<file path="src/rtl/key_encoder.sv">
// -----------------------------------------------------------------------------
// key_encoder
//
// Reads eight active-low push keys and turns each debounced press into a 3-bit
// key index for the control logic.
//
// Each key is synchronised by two flops and then debounced. A debounced 1->0
// transition is a press. While enable is high, a press sets that key's bit in
// the pending mask. Pending presses are presented one at a time, lowest index
// first, on a valid/ready handshake. If a key is pressed again while its bit is
// still pending, the new press is not queued and overrun pulses instead.
//
// Ports
//   clk      in   1  clock, all logic on the rising edge
//   rst      in   1  synchronous reset, active-high
//   enable   in   1  1 = capture new presses into pending, 0 = ignore presses
//   keys_n   in   8  raw key pins, active-low, asynchronous to clk
//   ready    in   1  consumer takes code when valid && ready at a rising edge
//   code     out  3  index of the key being presented (0 = keys_n[0])
//   valid    out  1  code holds a pending press
//   keys_db  out  8  debounced key state, active-low
//   overrun  out  1  one-cycle pulse: press on a key that was already pending
// -----------------------------------------------------------------------------
module key_encoder #(
  parameter int DEBOUNCE_CYCLES = 4
) (
  input  logic       clk,
  input  logic       rst,
  input  logic       enable,
  input  logic [7:0] keys_n,
  input  logic       ready,
  output logic [2:0] code,
  output logic       valid,
  output logic [7:0] keys_db,
  output logic       overrun
);

  localparam int NUM_KEYS = 8;
  localparam int CNT_W    = (DEBOUNCE_CYCLES > 1) ? $clog2(DEBOUNCE_CYCLES) : 1;
  localparam logic [CNT_W-1:0] CNT_LAST = CNT_W'(DEBOUNCE_CYCLES - 1);

  typedef enum logic {
    IDLE = 1'b0,
    HOLD = 1'b1
  } state_t;

  // ---------------------------------------------------------------------------
  // Two-flop synchroniser.
  // ---------------------------------------------------------------------------
  logic [NUM_KEYS-1:0] s1;
  logic [NUM_KEYS-1:0] s2;

  // NOTE: sequential state is updated only with non-blocking assignments, so
  // every flop samples the values from before the edge. That is what makes
  // s1 -> s2 a real two-stage pipeline.
  always_ff @(posedge clk) begin
    if (rst) begin
      s1 <= '1;
      s2 <= '1;
    end else begin
      s1 <= keys_n;
      s2 <= s1;
    end
  end

  // ---------------------------------------------------------------------------
  // Debounce. cnt[i] counts consecutive cycles in which s2[i] differs from
  // keys_db[i]. The new level is accepted on the DEBOUNCE_CYCLES-th such
  // cycle. A bounce back to the accepted level restarts the count.
  // ---------------------------------------------------------------------------
  logic [CNT_W-1:0] cnt [NUM_KEYS];

  // NOTE: cnt is a small array of flops, not a RAM, so it is reset with
  // everything else. A debounce run left half-finished before reset must not
  // leak into the first press after reset.
  always_ff @(posedge clk) begin
    if (rst) begin
      keys_db <= '1;
      for (int i = 0; i < NUM_KEYS; i++) cnt[i] <= '0;
    end else begin
      for (int i = 0; i < NUM_KEYS; i++) begin
        if (s2[i] == keys_db[i]) begin
          cnt[i] <= '0;
        end else if (cnt[i] == CNT_LAST) begin
          keys_db[i] <= s2[i];
          cnt[i]     <= '0;
        end else begin
          cnt[i] <= cnt[i] + 1'b1;
        end
      end
    end
  end

  // ---------------------------------------------------------------------------
  // Press detect and pending mask.
  // ---------------------------------------------------------------------------
  logic [NUM_KEYS-1:0] db_prev;
  logic [NUM_KEYS-1:0] fall;
  logic [NUM_KEYS-1:0] press;
  logic [NUM_KEYS-1:0] clr_mask;
  logic [NUM_KEYS-1:0] pending;
  logic [NUM_KEYS-1:0] pending_next;
  logic                overrun_next;

  // Only 1 -> 0 transitions are presses. Releases are ignored.
  assign fall  = db_prev & ~keys_db;
  assign press = fall & {NUM_KEYS{enable}};

  // NOTE: every signal written in an always_comb gets a default value first.
  // Then no path through the block leaves it unassigned, and no latch is
  // inferred.
  always_comb begin
    clr_mask = '0;
    if (valid && ready) clr_mask = NUM_KEYS'(1) << code;
    // A press on a key whose handshake happens on this same edge is kept:
    // the OR with press comes after the clear, so set wins.
    pending_next = (pending & ~clr_mask) | press;
    overrun_next = |(press & pending & ~clr_mask);
  end

  always_ff @(posedge clk) begin
    if (rst) begin
      db_prev <= '1;
      pending <= '0;
      overrun <= 1'b0;
    end else begin
      db_prev <= keys_db;
      pending <= pending_next;
      overrun <= overrun_next;
    end
  end

  // ---------------------------------------------------------------------------
  // Priority select: the lowest set index of pending.
  // ---------------------------------------------------------------------------
  logic [2:0] low_idx;

  always_comb begin
    low_idx = '0;
    // Scan from the top down so that the lowest set bit is written last.
    for (int i = NUM_KEYS - 1; i >= 0; i--) begin
      if (pending[i]) low_idx = 3'(i);
    end
  end

  // ---------------------------------------------------------------------------
  // Output FSM. In HOLD, code stays frozen until its handshake, so a later
  // lower-index press cannot pre-empt it. After a handshake the FSM always
  // returns to IDLE, so valid is low for at least one cycle between codes.
  // ---------------------------------------------------------------------------
  state_t     state;
  state_t     state_next;
  logic [2:0] code_next;
  logic       valid_next;

  always_comb begin
    state_next = state;
    code_next  = code;
    valid_next = valid;
    case (state)
      IDLE: begin
        valid_next = 1'b0;
        if (|pending) begin
          code_next  = low_idx;
          valid_next = 1'b1;
          state_next = HOLD;
        end
      end
      HOLD: begin
        if (ready) begin
          valid_next = 1'b0;
          state_next = IDLE;
        end
      end
    endcase
  end

  always_ff @(posedge clk) begin
    if (rst) begin
      state <= IDLE;
      code  <= 3'd0;
      valid <= 1'b0;
    end else begin
      state <= state_next;
      code  <= code_next;
      valid <= valid_next;
    end
  end

endmodule

</file>
<file path="config.mk">
export PLATFORM = ihp-sg13g2
export DESIGN_NAME = key_encoder
export DESIGN_NICKNAME = d
export VERILOG_FILES = /design/src/rtl/key_encoder.sv
export SDC_FILE = /design/constraint.sdc
export NUM_CORES = 1
export LEC_CHECK = 0
export ABC_AREA = 1
export ABC_CLOCK_PERIOD_IN_PS = 1400
export BUFFER_PORTS_ARGS = -buffer_cell sg13g2_buf_2
export CAP_MARGIN = 30
export CORE_UTILIZATION = 62
export DETAILED_ROUTE_END_ITERATION = 10
export PLACE_DENSITY = 0.84
export SLEW_MARGIN = 20
export SYNTH_ARGS = -nofsm -noshare
export SYNTH_HDL_FRONTEND = slang
export SYNTH_SLANG_ARGS = --single-unit
</file>
<file path="constraint.sdc">
create_clock -name clk -period 1.4 [get_ports clk]
set_clock_uncertainty 0.15 [all_clocks]
set_input_delay 0.14 -clock clk [delete_from_list [all_inputs] [get_ports clk]]
set_output_delay 0.14 -clock clk [all_outputs]
set_load 0.02 [all_outputs]
</file>
After elaboration in Yosys (flattened, before gate mapping) --
Memory sizes are Yosys's and may differ from the RTL's. Cells that the tools add are included.
Storage, ports and cells: register bits 46, bits in latches 0, RAM bits 16, memory bits (read-only) 0, input bits 12, word-level logic and storage cells 224, memories 1
Memory list:
- cnt | depth 8, bits a word 2, rd ports 8, clocked after memory_dff 0, wr ports 8, line 71 | logic [CNT_W-1:0] cnt [NUM_KEYS];
Operators by class: add/sub/neg operators 8, multiply operators 0, divide/modulo/power cells 0, $lt $le $gt $ge 0, equality and inequality tests 17, shifts and indexed selects 1, muxes and demuxes 128, bitwise gates (word level) 41, reduce and logical (&&, ||, !) cells 12
Operator list (count):
- $mux W1 | 93
- $mux W2 | 24
- $and A8 B8 Y8 | 5
- $mux W3 | 8
- $or A1 B1 Y1 | 24
- $reduce_and A2 Y1 | 9
- $add A2 B1 Y2 const B | 8
- $eq A2 B2 Y1 const B | 8
- $not A8 Y8 | 2
- $reduce_or A8 Y1 | 2
- $not A1 Y1 | 9
- $eq A1 B1 Y1 | 8
- $mux W8 | 1
- $or A8 B8 Y8 | 1
- $shl A1 B3 Y8 const A | 1
- $pmux W1 S2 | 2
- $ne A2 B2 Y1 const B | 1
- $logic_and A1 B1 Y1 | 1

Depth between registers and ports, before layout --
Gate-level depths: netlist (run 1).
depth after elaboration 8, gate-level depth with buffers 9, gate-level depth less buffers 9

Worst setup path before layout (run 1) --
Ideal clock, no wire load.
kind flip-flop to flip-flop, start point register code[1], end point register overrun, library setup time 0.126 ns, arrival 0.682 ns, data required time 1.124 ns, setup slack 0.442 ns, stages on the path, launching flop included 7, cells stage by stage dfrbpq_1 > nor2b_1 > nand2_1 > nand3_1 > nand2_1 > nor2_1 > a21oi_1
Between the ends: cells in the longest elaborated chain, start to end 5
RTL lines:
- from (decl) | line 32 | output logic [2:0] code,
- from (signal assigned) | line 185 | code <= code_next;
- $shl A1 B3 Y8 | line 114 | if (valid && ready) clr_mask = NUM_KEYS'(1) << code;
- $mux W8 | line 114
- $not A8 Y8 | line 118 | overrun_next = |(press & pending & ~clr_mask);
- $and A8 B8 Y8 | line 118
- $reduce_or A8 Y1 | line 118
- to (signal assigned) | line 129 | overrun <= overrun_next;
- to (decl) | line 35 | output logic overrun
No other way between the ends. A chain may end at the register's enable or synchronous reset.

==> results of run 1 <==
cell families after synthesis:
group / share of synthesized area, %
XOR/XNOR: 2.456
AND/OR/NAND/NOR: 20.91
other: 0.1535
AO/OA/AOI/OAI: 7.137
buffers and inverters: 5.104
flip-flops: 64.24
report_power, final:
group          internal, uW  total, uW  switching (uW)
Sequential             2320       2330            8.51
Clock                   862       1320             462
Combinational          44.1       98.3            54.1
through the flow:
| step | area (sq um) | hold WS, ps |
|---|---|---|
| floorplan | 5171 | 86.75 |
| global placement | 5400 | 104.3 |
| detailed placement | 5400 | 108.2 |
| CTS | 5998 | 121.3 |
| global route | 5998 | 129.0 |
| finish | 5998 | 118.6 |
repair_timing:
item / CTS / global route
hold endpoints to repair: 24 / 0
hold buffers: 12 / 0
gates resized for setup: 0 / 0
final cells by class:
type | count | share of cell area (%)
clock buffers | 17 | 6.534
clock inverters | 2 | 0.1815
inverters | 35 | 3.358
multi-input cells | 164 | 24.05
flip-flops and latches | 62 | 50.64
tie cells | 62 | 7.502
repair buffers | 43 | 7.743
metal layers:
metal,routed length [microns],GRT usage (%),vias up
Metal3,2721,10.48,35
Metal1,-,-,1067
Metal4,180,0,0
Metal5,0,0,-
Metal2,4681,21.73,816
cells in the mapped netlist:
cell type / count
nor3_1: 4
tiehi: 1
nand3_1: 19
xor2_1: 8
dfrbpq_1: 62
buf_1: 3
nor2_1: 32
nand2b_1: 24
inv_1: 29
nand2_1: 31
nand2_2: 3
nor2b_2: 1
a221oi_1: 1
o21ai_1: 11
a21oi_1: 23
nor2_2: 3
inv_2: 6
buf_2: 2
a21oi_2: 1
nor2b_1: 3
flip-flops by register name, summed over array words and instances, names as in the netlist:
name     cells
keys_db      8
valid        1
s1           8
db_prev      8
state        1
pending      8
overrun      1
code         3
s2           8
cnt         16
critical path: stages:
cell           delay (ps)
dlygate4sd3_1         360
buf_2                 130
inv_2                  80
buf_1                 190
nand3_1               170
nor2_1                 90
how the worst min path moves through the flow:
stage,to,slack (ps),cells after the start
CTS,cnt[0][2],120,1
global route,s2[4],130,1
floorplan,s1[0],90,1
detailed placement,cnt[1][0],110,1
global placement,s2[7],100,1
finish,s2[4],120,1
==> run metrics, run 1 <==
DRC Markers 0; Slew @ Worst Pin 186.1 ps; kind of critical path primary input to register; Placed Instances 354; CTS H-tree depth 4; maximum vdd drop 5.926 mV; Final Hold Viols 0; vias per cell 4.982; total die area 14960 sq um; final core occ a little over 80%; crit path from rst; Initial Util 65.44%; worst min path class register to register; Area Overhead vs Synth 26.86%; status complete, but fails checks; clock buffer depth 2; Die Span Y 122.3 microns; Reg clk slew, reported paths roughly 30 ps; synthesized cell area 4728 sq um; Detailed Place HPWL 5.336 mm; Final setup violation count 0; max-fanout violation count 1; #FFs+latches synth 62; Critical Path Fanout Max 8; Global Route Usage Sum slightly below 8%; register area share after synthesis roughly 64%; Tcrit/Tclk final roughly four fifths; initial antenna violation count 0; diode count 0; Ports 25; layout cell share with drive strength beyond 1 14.29%; number of nets still failing antenna checks after routing 0; worst endpoint required time 1440 ps; via count 1918; yosys warns 1; fill count approximately 260; Synth area leaders dfrbpq_1 64%, nor2_1 4.9%, nand2_1 4.8%, nand2b_1 4.6%, a21oi_1 4.4%; CP Capture Point cnt[0][4]; Seq. cell area 3037 sq um; CTS tree built; # Post-CTS Setup Buffers 0; CTS root buf buf_4; Setup TNS Final 0 ps; Starting DRT DRC Count 133; Fmax between 800 and 900 MHz; Synth cell types 20; worst skew pair latency about 320 ps; final wirelength 7.583 mm; Wirelength per Cell ~20 microns; CP Capture Type register; GRT Residual Overflow 0; power density cells between 600 and 700 nW/um^2; hold path start s1[4]; Core Box Area about 7200 sq um; RSZ-0062 raised after global routing no; DR pass1 iterations 4; failing checks fanout limit; routability cong. 0.4750; clock sinks 62; commonest cells after routing, fill and taps aside 62 x dfrbpq_1, 62 x tiehi, 32 x nor2_1, 31 x nand2_1, 31 x inv_1; leakage power total around 0.12 uW; Yosys top cell by area dfrbpq_1; vias in the first global route 2002; NumNets Final 397; fin crit period roughly 1100 ps; R2R depth 6; Worst slew margin about 90%; # port buffers 24; Post-Synthesis Cells between 200 and 300; pre-CTS WS 365.3 ps; Design Power 3749 uW; R2R Path Start code[0]; CTS Buf Count 17; Synth Area per Inst roughly 18 sq um; Crit path arrival time 1160 ps; max cap viols 0; row cnt 22; Reg2Reg Setup Slack 360 ps; min setup slack post-route between 200 and 300 ps; Finished Layout Cells between 300 and 400; first-pass GRT wire length roughly 12 mm; die width roughly 120 microns; multi-input logic area between 1000 and 1500 sq um; r2r endpoint overrun; Tapcells 0; largest net degree at the start of global routing 17; Critical Path Source Type primary input; top cell type's share of synthesized area approximately 64%; Final Max Tran Viols 0
Note: power is estimated with default switching activity, not from simulation.
==> run 2, diff against run 1 <==
--- a/config.mk
+++ b/config.mk
@@ -5,13 +5,13 @@
 export SDC_FILE = /design/constraint.sdc
 export NUM_CORES = 1
 export LEC_CHECK = 0
-export ABC_AREA = 1
-export ABC_CLOCK_PERIOD_IN_PS = 1400
+export ABC_AREA = 0
+export ABC_CLOCK_PERIOD_IN_PS = 1140
 export BUFFER_PORTS_ARGS = -buffer_cell sg13g2_buf_2
 export CAP_MARGIN = 30
-export CORE_UTILIZATION = 62
+export CORE_UTILIZATION = 57
 export DETAILED_ROUTE_END_ITERATION = 10
-export PLACE_DENSITY = 0.84
+export PLACE_DENSITY = 0.78
 export SLEW_MARGIN = 20
 export SYNTH_ARGS = -nofsm -noshare
 export SYNTH_HDL_FRONTEND = slang
==> constraint.sdc (replaced) <==
create_clock -name clk -period 1.14 [get_ports clk]
set_clock_uncertainty 0.15 [all_clocks]
set_input_delay 0.114 -clock clk [delete_from_list [all_inputs] [get_ports clk]]
set_output_delay 0.114 -clock clk [all_outputs]
set_load 0.02 [all_outputs]
==> run 2 against run 1 <==
  * Synthesized area is 1.4% lower
  * Combinational power grew 25%
  * The run still ends with fanout limit unresolved
  * Cell count is 8.6% lower
  * Sequential power up 23%
  * Routed wire length is 10% lower
==> run metrics, run 2 <==
status complete, but fails checks; failing checks fanout limit; Hold Crit Depth 1; Area Overhead vs Synth 29.51%; Internal Power a little under 4000 uW; Wirelength per Cell ~19 microns; largest reg by FF count cnt; Core Box Area between 7000 and 8000 sq um; Sw Share between 10% and 20%; Reg2Reg Setup Slack between 15 and 20 ps; Slew @ Worst Pin ~190 ps; r2r endpoint overrun; multiplexer share of the synthesized area under 10%; CP bufs+invs 2; R2R depth 5; RSZ-0062 raised after global routing yes; leakage power total 0.1534 uW; Net Sw Power 648.0 uW; final hold slack 129.5 ps; initial antenna violation count 0; Critical Path Source Type primary input; compound-cell area share of the yosys netlist 3.419%; CTS Buf Count 17; Tapcells 0; count leader, synth dfrbpq_1; hold path start s1[7]; R2R Path Start code[1]; Starting DRT DRC Count roughly 140; Final Hold Viols 0; post-placement cell area between 5000 and 6000 sq um; Clk pwr share between 30% and 40%; CP Capture Type register; synthesized cell area roughly 4700 sq um; yosys warns 1; DRC Markers 0; worst min path class register to register; Fmax ~900 MHz; worst-path cell with the longest stage delay dlygate4sd3_1; fill count around 310; Seq. cell area between 3000 and 4000 sq um; number of nets still failing antenna checks after routing 0; via count 1806; Crit path arrival time 1180 ps; CP delay by family, top simple AND/OR/NAND/NOR gates; fin crit period 1122 ps; Synth Area per Inst between 20 and 25 sq um; worst endpoint required time 1190 ps; vias per cell slightly above 5; layout cell share with drive strength beyond 1 between 10% and 20%; CTS root buf buf_4; Hold EP s2[7]; clock buffer depth 2; main combinational cell family by area after synthesis simple AND/OR/NAND/NOR gates; final core occ just under 80%; Design Area, Final just over 6000 sq um; vias in the first global route roughly 1800; commonest non-fill, non-tap cell in the layout tiehi; XOR/XNOR share of the synthesized area between 4 and 5%; first-pass GRT wire length between 10 and 15 mm; total die area around 16000 sq um; register area share after synthesis 65.17%; Ports 25; Gate power share ~2.7%; kind of critical path primary input to register; Reg clk slew, reported paths roughly 30 ps; Yosys top cell by area dfrbpq_1; Tcrit/Tclk final 98.45%; max-fanout violation count 1; area share of and/or/nand/nor cells after synthesis 21.84%; NumNets Final 364; maximum vdd drop between 8 and 9 mV; power density cells 764.5 nW/um^2; pre-CTS WS about 35 ps; multi-input logic area approximately 1600 sq um; Initial Util between 50% and 60%; CP Cell Sequence dlygate4sd3_1 > buf_2 > nor2b_2 > nand3_1 > nand4_1 > and4_1 > a21oi_1; worst skew pair latency roughly 330 ps; Final setup violation count 0; max cap viols 0; commonest cells after routing, fill and taps aside 62 x tiehi, 60 x dfrbpq_1, 32 x or2_1, 24 x buf_2; Synth Flop Type dfrbpq_1; die width approximately 130 microns; largest net degree at the start of global routing 17; final wirelength between 6 and 7 mm; Post-Synthesis Cells 223; Detailed Place HPWL 4.797 mm; min setup slack post-route ~18 ps; #FFs+latches synth 62; Critical Path Fanout Max 7; routability cong. 0.4726; top post-synthesis cells by count 62 x dfrbpq_1, 32 x or2_1, 18 x nor3_1; CTS H-tree depth 4; DR pass1 iterations 4; Global Route Usage Sum around 6.6%; CTS tree built; # port buffers 24; Worst path max stage delay roughly 340 ps; diode count 0; Synth cell types 22; clock sinks 62; Final Max Tran Viols 0; Setup TNS Final 0 ps; Flop pwr share between 60% and 70%; max reg flops 16; Die Span Y around 130 microns; top cell type's share of synthesized area ~65%; Worst slew margin around 90%; Synth area leaders dfrbpq_1 65%, or2_1 6.2%, xnor2_1 5.0%, nor3_1 3.5%, mux2_1 3.1%; row cnt 23; GRT Residual Overflow 0
-- run 2: through the flow --
stage | power [uW] | cells
5_1_grt | 4763 | 352
3_5_place_dp | 2973 | 315
6_report | 4615 | 352
2_1_floorplan | 2942 | 284
3_3_place_gp | 2970 | 315
4_1_cts | 4641 | 347
-- run 2: how the worst max path moves through the flow --
stage | depth (start not counted) | end | start
finish | 7 | overrun | ready
CTS | 5 | overrun | valid
floorplan | 5 | overrun | valid
detailed placement | 5 | overrun | valid
global route | 5 | overrun | code[1]
global placement | 5 | overrun | valid
-- run 2: final cells by class --
class                   instances  share of cell area, %
inverters                       2                 0.1803
clock buffers                  17                  6.492
clock inverters                 2                 0.1803
multi-input cells             151                  25.79
repair buffers                 56                  9.528
tie cells                      62                  7.454
flip-flops and latches         62                  50.38
-- run 2: power groups by stage --
stage / Combinational, uW / Clock, uW / Sequential (uW)
after global placement: 90.3 / 0 / 2880
after detailed placement: 92.0 / 0 / 2880
final: 123 / 1640 / 2860
after CTS: 119 / 1670 / 2860
after floorplan: 63.6 / 0 / 2880
after global routing: 138 / 1770 / 2860
-- run 2: metal layers --
metal	share of wire, %	wire length, microns	vias up	GRT usage [%]
Metal1	-	-	1009	-
Metal2	56	3804	740	18.21
Metal4	4.2	285	0	0
Metal3	40	2714	57	9.301
Metal5	0	0	-	0
-- run 2: cells by family (layout without fill, tap and decap cells) --
group	count (synthesis)	in the layout
buffers and inverters	9	77
muxes	8	8
AOI/OAI and AO/OA	16	16
xor gates and xnor gates	16	16
and+or+nand+nor	111	111
DFF	62	62
other	1	62
-- run 2: worst register-to-register path, stage delays in order (launching register included) --
cell	delay, ps
dfrbpq_1	230
inv_1	120
nand4_1	180
nand4_1	90
and4_1	170
a21oi_1	60
-- run 2: timing repair --
| item | CTS | global route |
|---|---|---|
| endpoints found under the hold margin | 33 | 0 |
| endpoints found under the setup margin | 0 | 3 |
| setup buffers | 0 | 6 |
| hold buffers | 13 | 0 |
| gates resized for setup | 0 | 3 |
==> run 3, diff against run 2 <==
--- a/config.mk
+++ b/config.mk
@@ -5,13 +5,13 @@
 export SDC_FILE = /design/constraint.sdc
 export NUM_CORES = 1
 export LEC_CHECK = 0
-export ABC_AREA = 0
+export ABC_AREA = 1
 export ABC_CLOCK_PERIOD_IN_PS = 1140
 export BUFFER_PORTS_ARGS = -buffer_cell sg13g2_buf_2
 export CAP_MARGIN = 30
 export CORE_UTILIZATION = 57
 export DETAILED_ROUTE_END_ITERATION = 10
-export PLACE_DENSITY = 0.78
+export PLACE_DENSITY = 0.77
 export SLEW_MARGIN = 20
 export SYNTH_ARGS = -nofsm -noshare
 export SYNTH_HDL_FRONTEND = slang
==> run 3 against run 2 <==
  * Sequential share of layout area up 0.32 points
  * Highest routed layer unchanged
  * Non-clock buffer count down 13
  * Via count down 1.3%
  * Clock power about the same
  * Critical path type is now register to register
  * Combinational power down 7%
  * Setup slack better by 110 ps
  * First-iteration DRC count down 40%
  * Core utilization down 1.4 points
  * Global-route usage down 0.17 points
  * Largest power group unchanged
  * Die area up 1.0%
  * The flow still finishes with violations (fanout limit)
  * Cell count up 9.4%
  * Critical path depth down 1
==> run metrics, run 3 (synthesis gave the netlist of run 1 again) <==
status complete, but fails checks; failing checks fanout limit; max cap viols 0; GRT Residual Overflow 0; power density cells approximately 770 nW/um^2; worst skew pair latency around 330 ps; CTS tree built; vias in the first global route 1877; Hold EP s2[5]; RSZ-0062 raised after global routing no; fin crit period around 1000 ps; max reg flops 16; Detailed Place HPWL between 4 and 5 mm; worst endpoint required time ~1200 ps; Critical Path Source Type register; Reg clk slew, reported paths about 30 ps; Design Power 4593 uW; final wirelength between 6 and 7 mm; hold path start s1[5]; Starting DRT DRC Count 87; DRC Markers 0; Global Route Usage Sum roughly 6.4%; Area Overhead vs Synth 26.71%; Finished Layout Cells ~390; commonest cells after routing, fill and taps aside 62 x dfrbpq_1, 62 x tiehi, 32 x nor2_1, 31 x nand2_1, 31 x inv_1; Final Hold Viols 0; diode count 0; clock buffer depth 2; # port buffers 24; Critical Path Fanout Max 6; largest net degree at the start of global routing 17; Initial Util 59.95%; R2R depth 6; Wirelength per Cell about 17 microns; CTS root buf buf_4; clock sinks 62; number of nets still failing antenna checks after routing 0; Ports 25; first-pass GRT wire length ~11 mm; Worst slew margin between 90% and 100%; CTS Buf Count 17; R2R Path Start code[1]; Tapcells 0; initial antenna violation count 0; vias per cell ~4.6; die width 126.1 microns; worst min path class register to register; layout cell share with drive strength beyond 1 14.55%; leakage power total around 0.16 uW; maximum vdd drop about 4.1 mV; CP Capture Type register; Core Box Area about 8000 sq um; Tcrit/Tclk final 88.75%; Crit path arrival time between 1000 and 1500 ps; Placed Instances 355; NumNets Final just under 400; Final setup violation count 0; row cnt 23; final core occ approximately three quarters; max-fanout violation count 1; largest reg by FF count cnt; Final Max Tran Viols 0; Slew @ Worst Pin about 190 ps; via count 1782; routability cong. approximately 0.46; Fmax between 900 and 1000 MHz; kind of critical path register to register; total die area between 15000 and 20000 sq um; DR pass1 iterations 4; Die Span Y between 100 and 150 microns; Setup TNS Final 0 ps; Hold Crit Depth 1; r2r endpoint overrun; Reg2Reg Setup Slack roughly 130 ps; post-cts sizing count 0; CTS H-tree depth 4
## run 3: cell count changes in the layout (fill, tap and decap cells not counted), sizes merged, moves of 21 or more
cell / previous run / this run
or2: 32 / 0
nor2: 14 / 35
nand2: 11 / 34
inv: 4 / 37
nand2b: 3 / 24
## run 3: timing repair
action,in CTS,in global routing
hold buffers,11,0
setup buffers,0,0
endpoints found under the hold margin,26,0
## run 3: through the flow
stage	area [sq um]	hold slack [ps]	worst slack, ps
2_1_floorplan	5171	60.75	181.5
3_3_place_gp	5409	103.0	161.0
3_5_place_dp	5409	104.7	138.3
4_1_cts	5991	113.1	119.7
5_1_grt	5991	129.3	51.11
6_report	5991	112.1	128.3
## run 3: worst max-delay path by stage
stage          startpoint       to
6_report          code[1]  overrun
5_1_grt           code[1]  overrun
4_1_cts            enable  overrun
3_5_place_dp      code[1]  overrun
3_3_place_gp      code[1]  overrun
2_1_floorplan     code[1]  overrun
## run 3: layout make-up
type | instances | area, sq um
clock buffer | 17 | 391.9
clock inverter | 2 | 10.89
fill | 338 | 1896
inverter | 35 | 201.4
multi-input combinational | 164 | 1442
sequential | 62 | 3037
tie | 62 | 450.0
timing repair buffer | 43 | 457.2
## run 3: worst max-delay path: stages, from the launching register on
cell and delay [ps]:
dfrbpq_1 240, nor2b_1 160, nand2_1 100, nand3_1 50, nand2_1 60, nor2_1 70, a21oi_1 60
## run 3: report_power, final
| group | internal [uW] | total [uW] | switching [uW] |
|---|---|---|---|
| clock | 1060 | 1620 | 563 |
| combinational | 53.2 | 115 | 61.8 |
| sequential | 2850 | 2860 | 9.06 |
## run 3: layer usage
metal	up-vias	routed length [microns]	global-route usage (%)
Metal5	-	0	0
Metal4	0	99	0
Metal3	18	2400	8.951
Metal2	697	3966	17.84
Metal1	1067	-	-
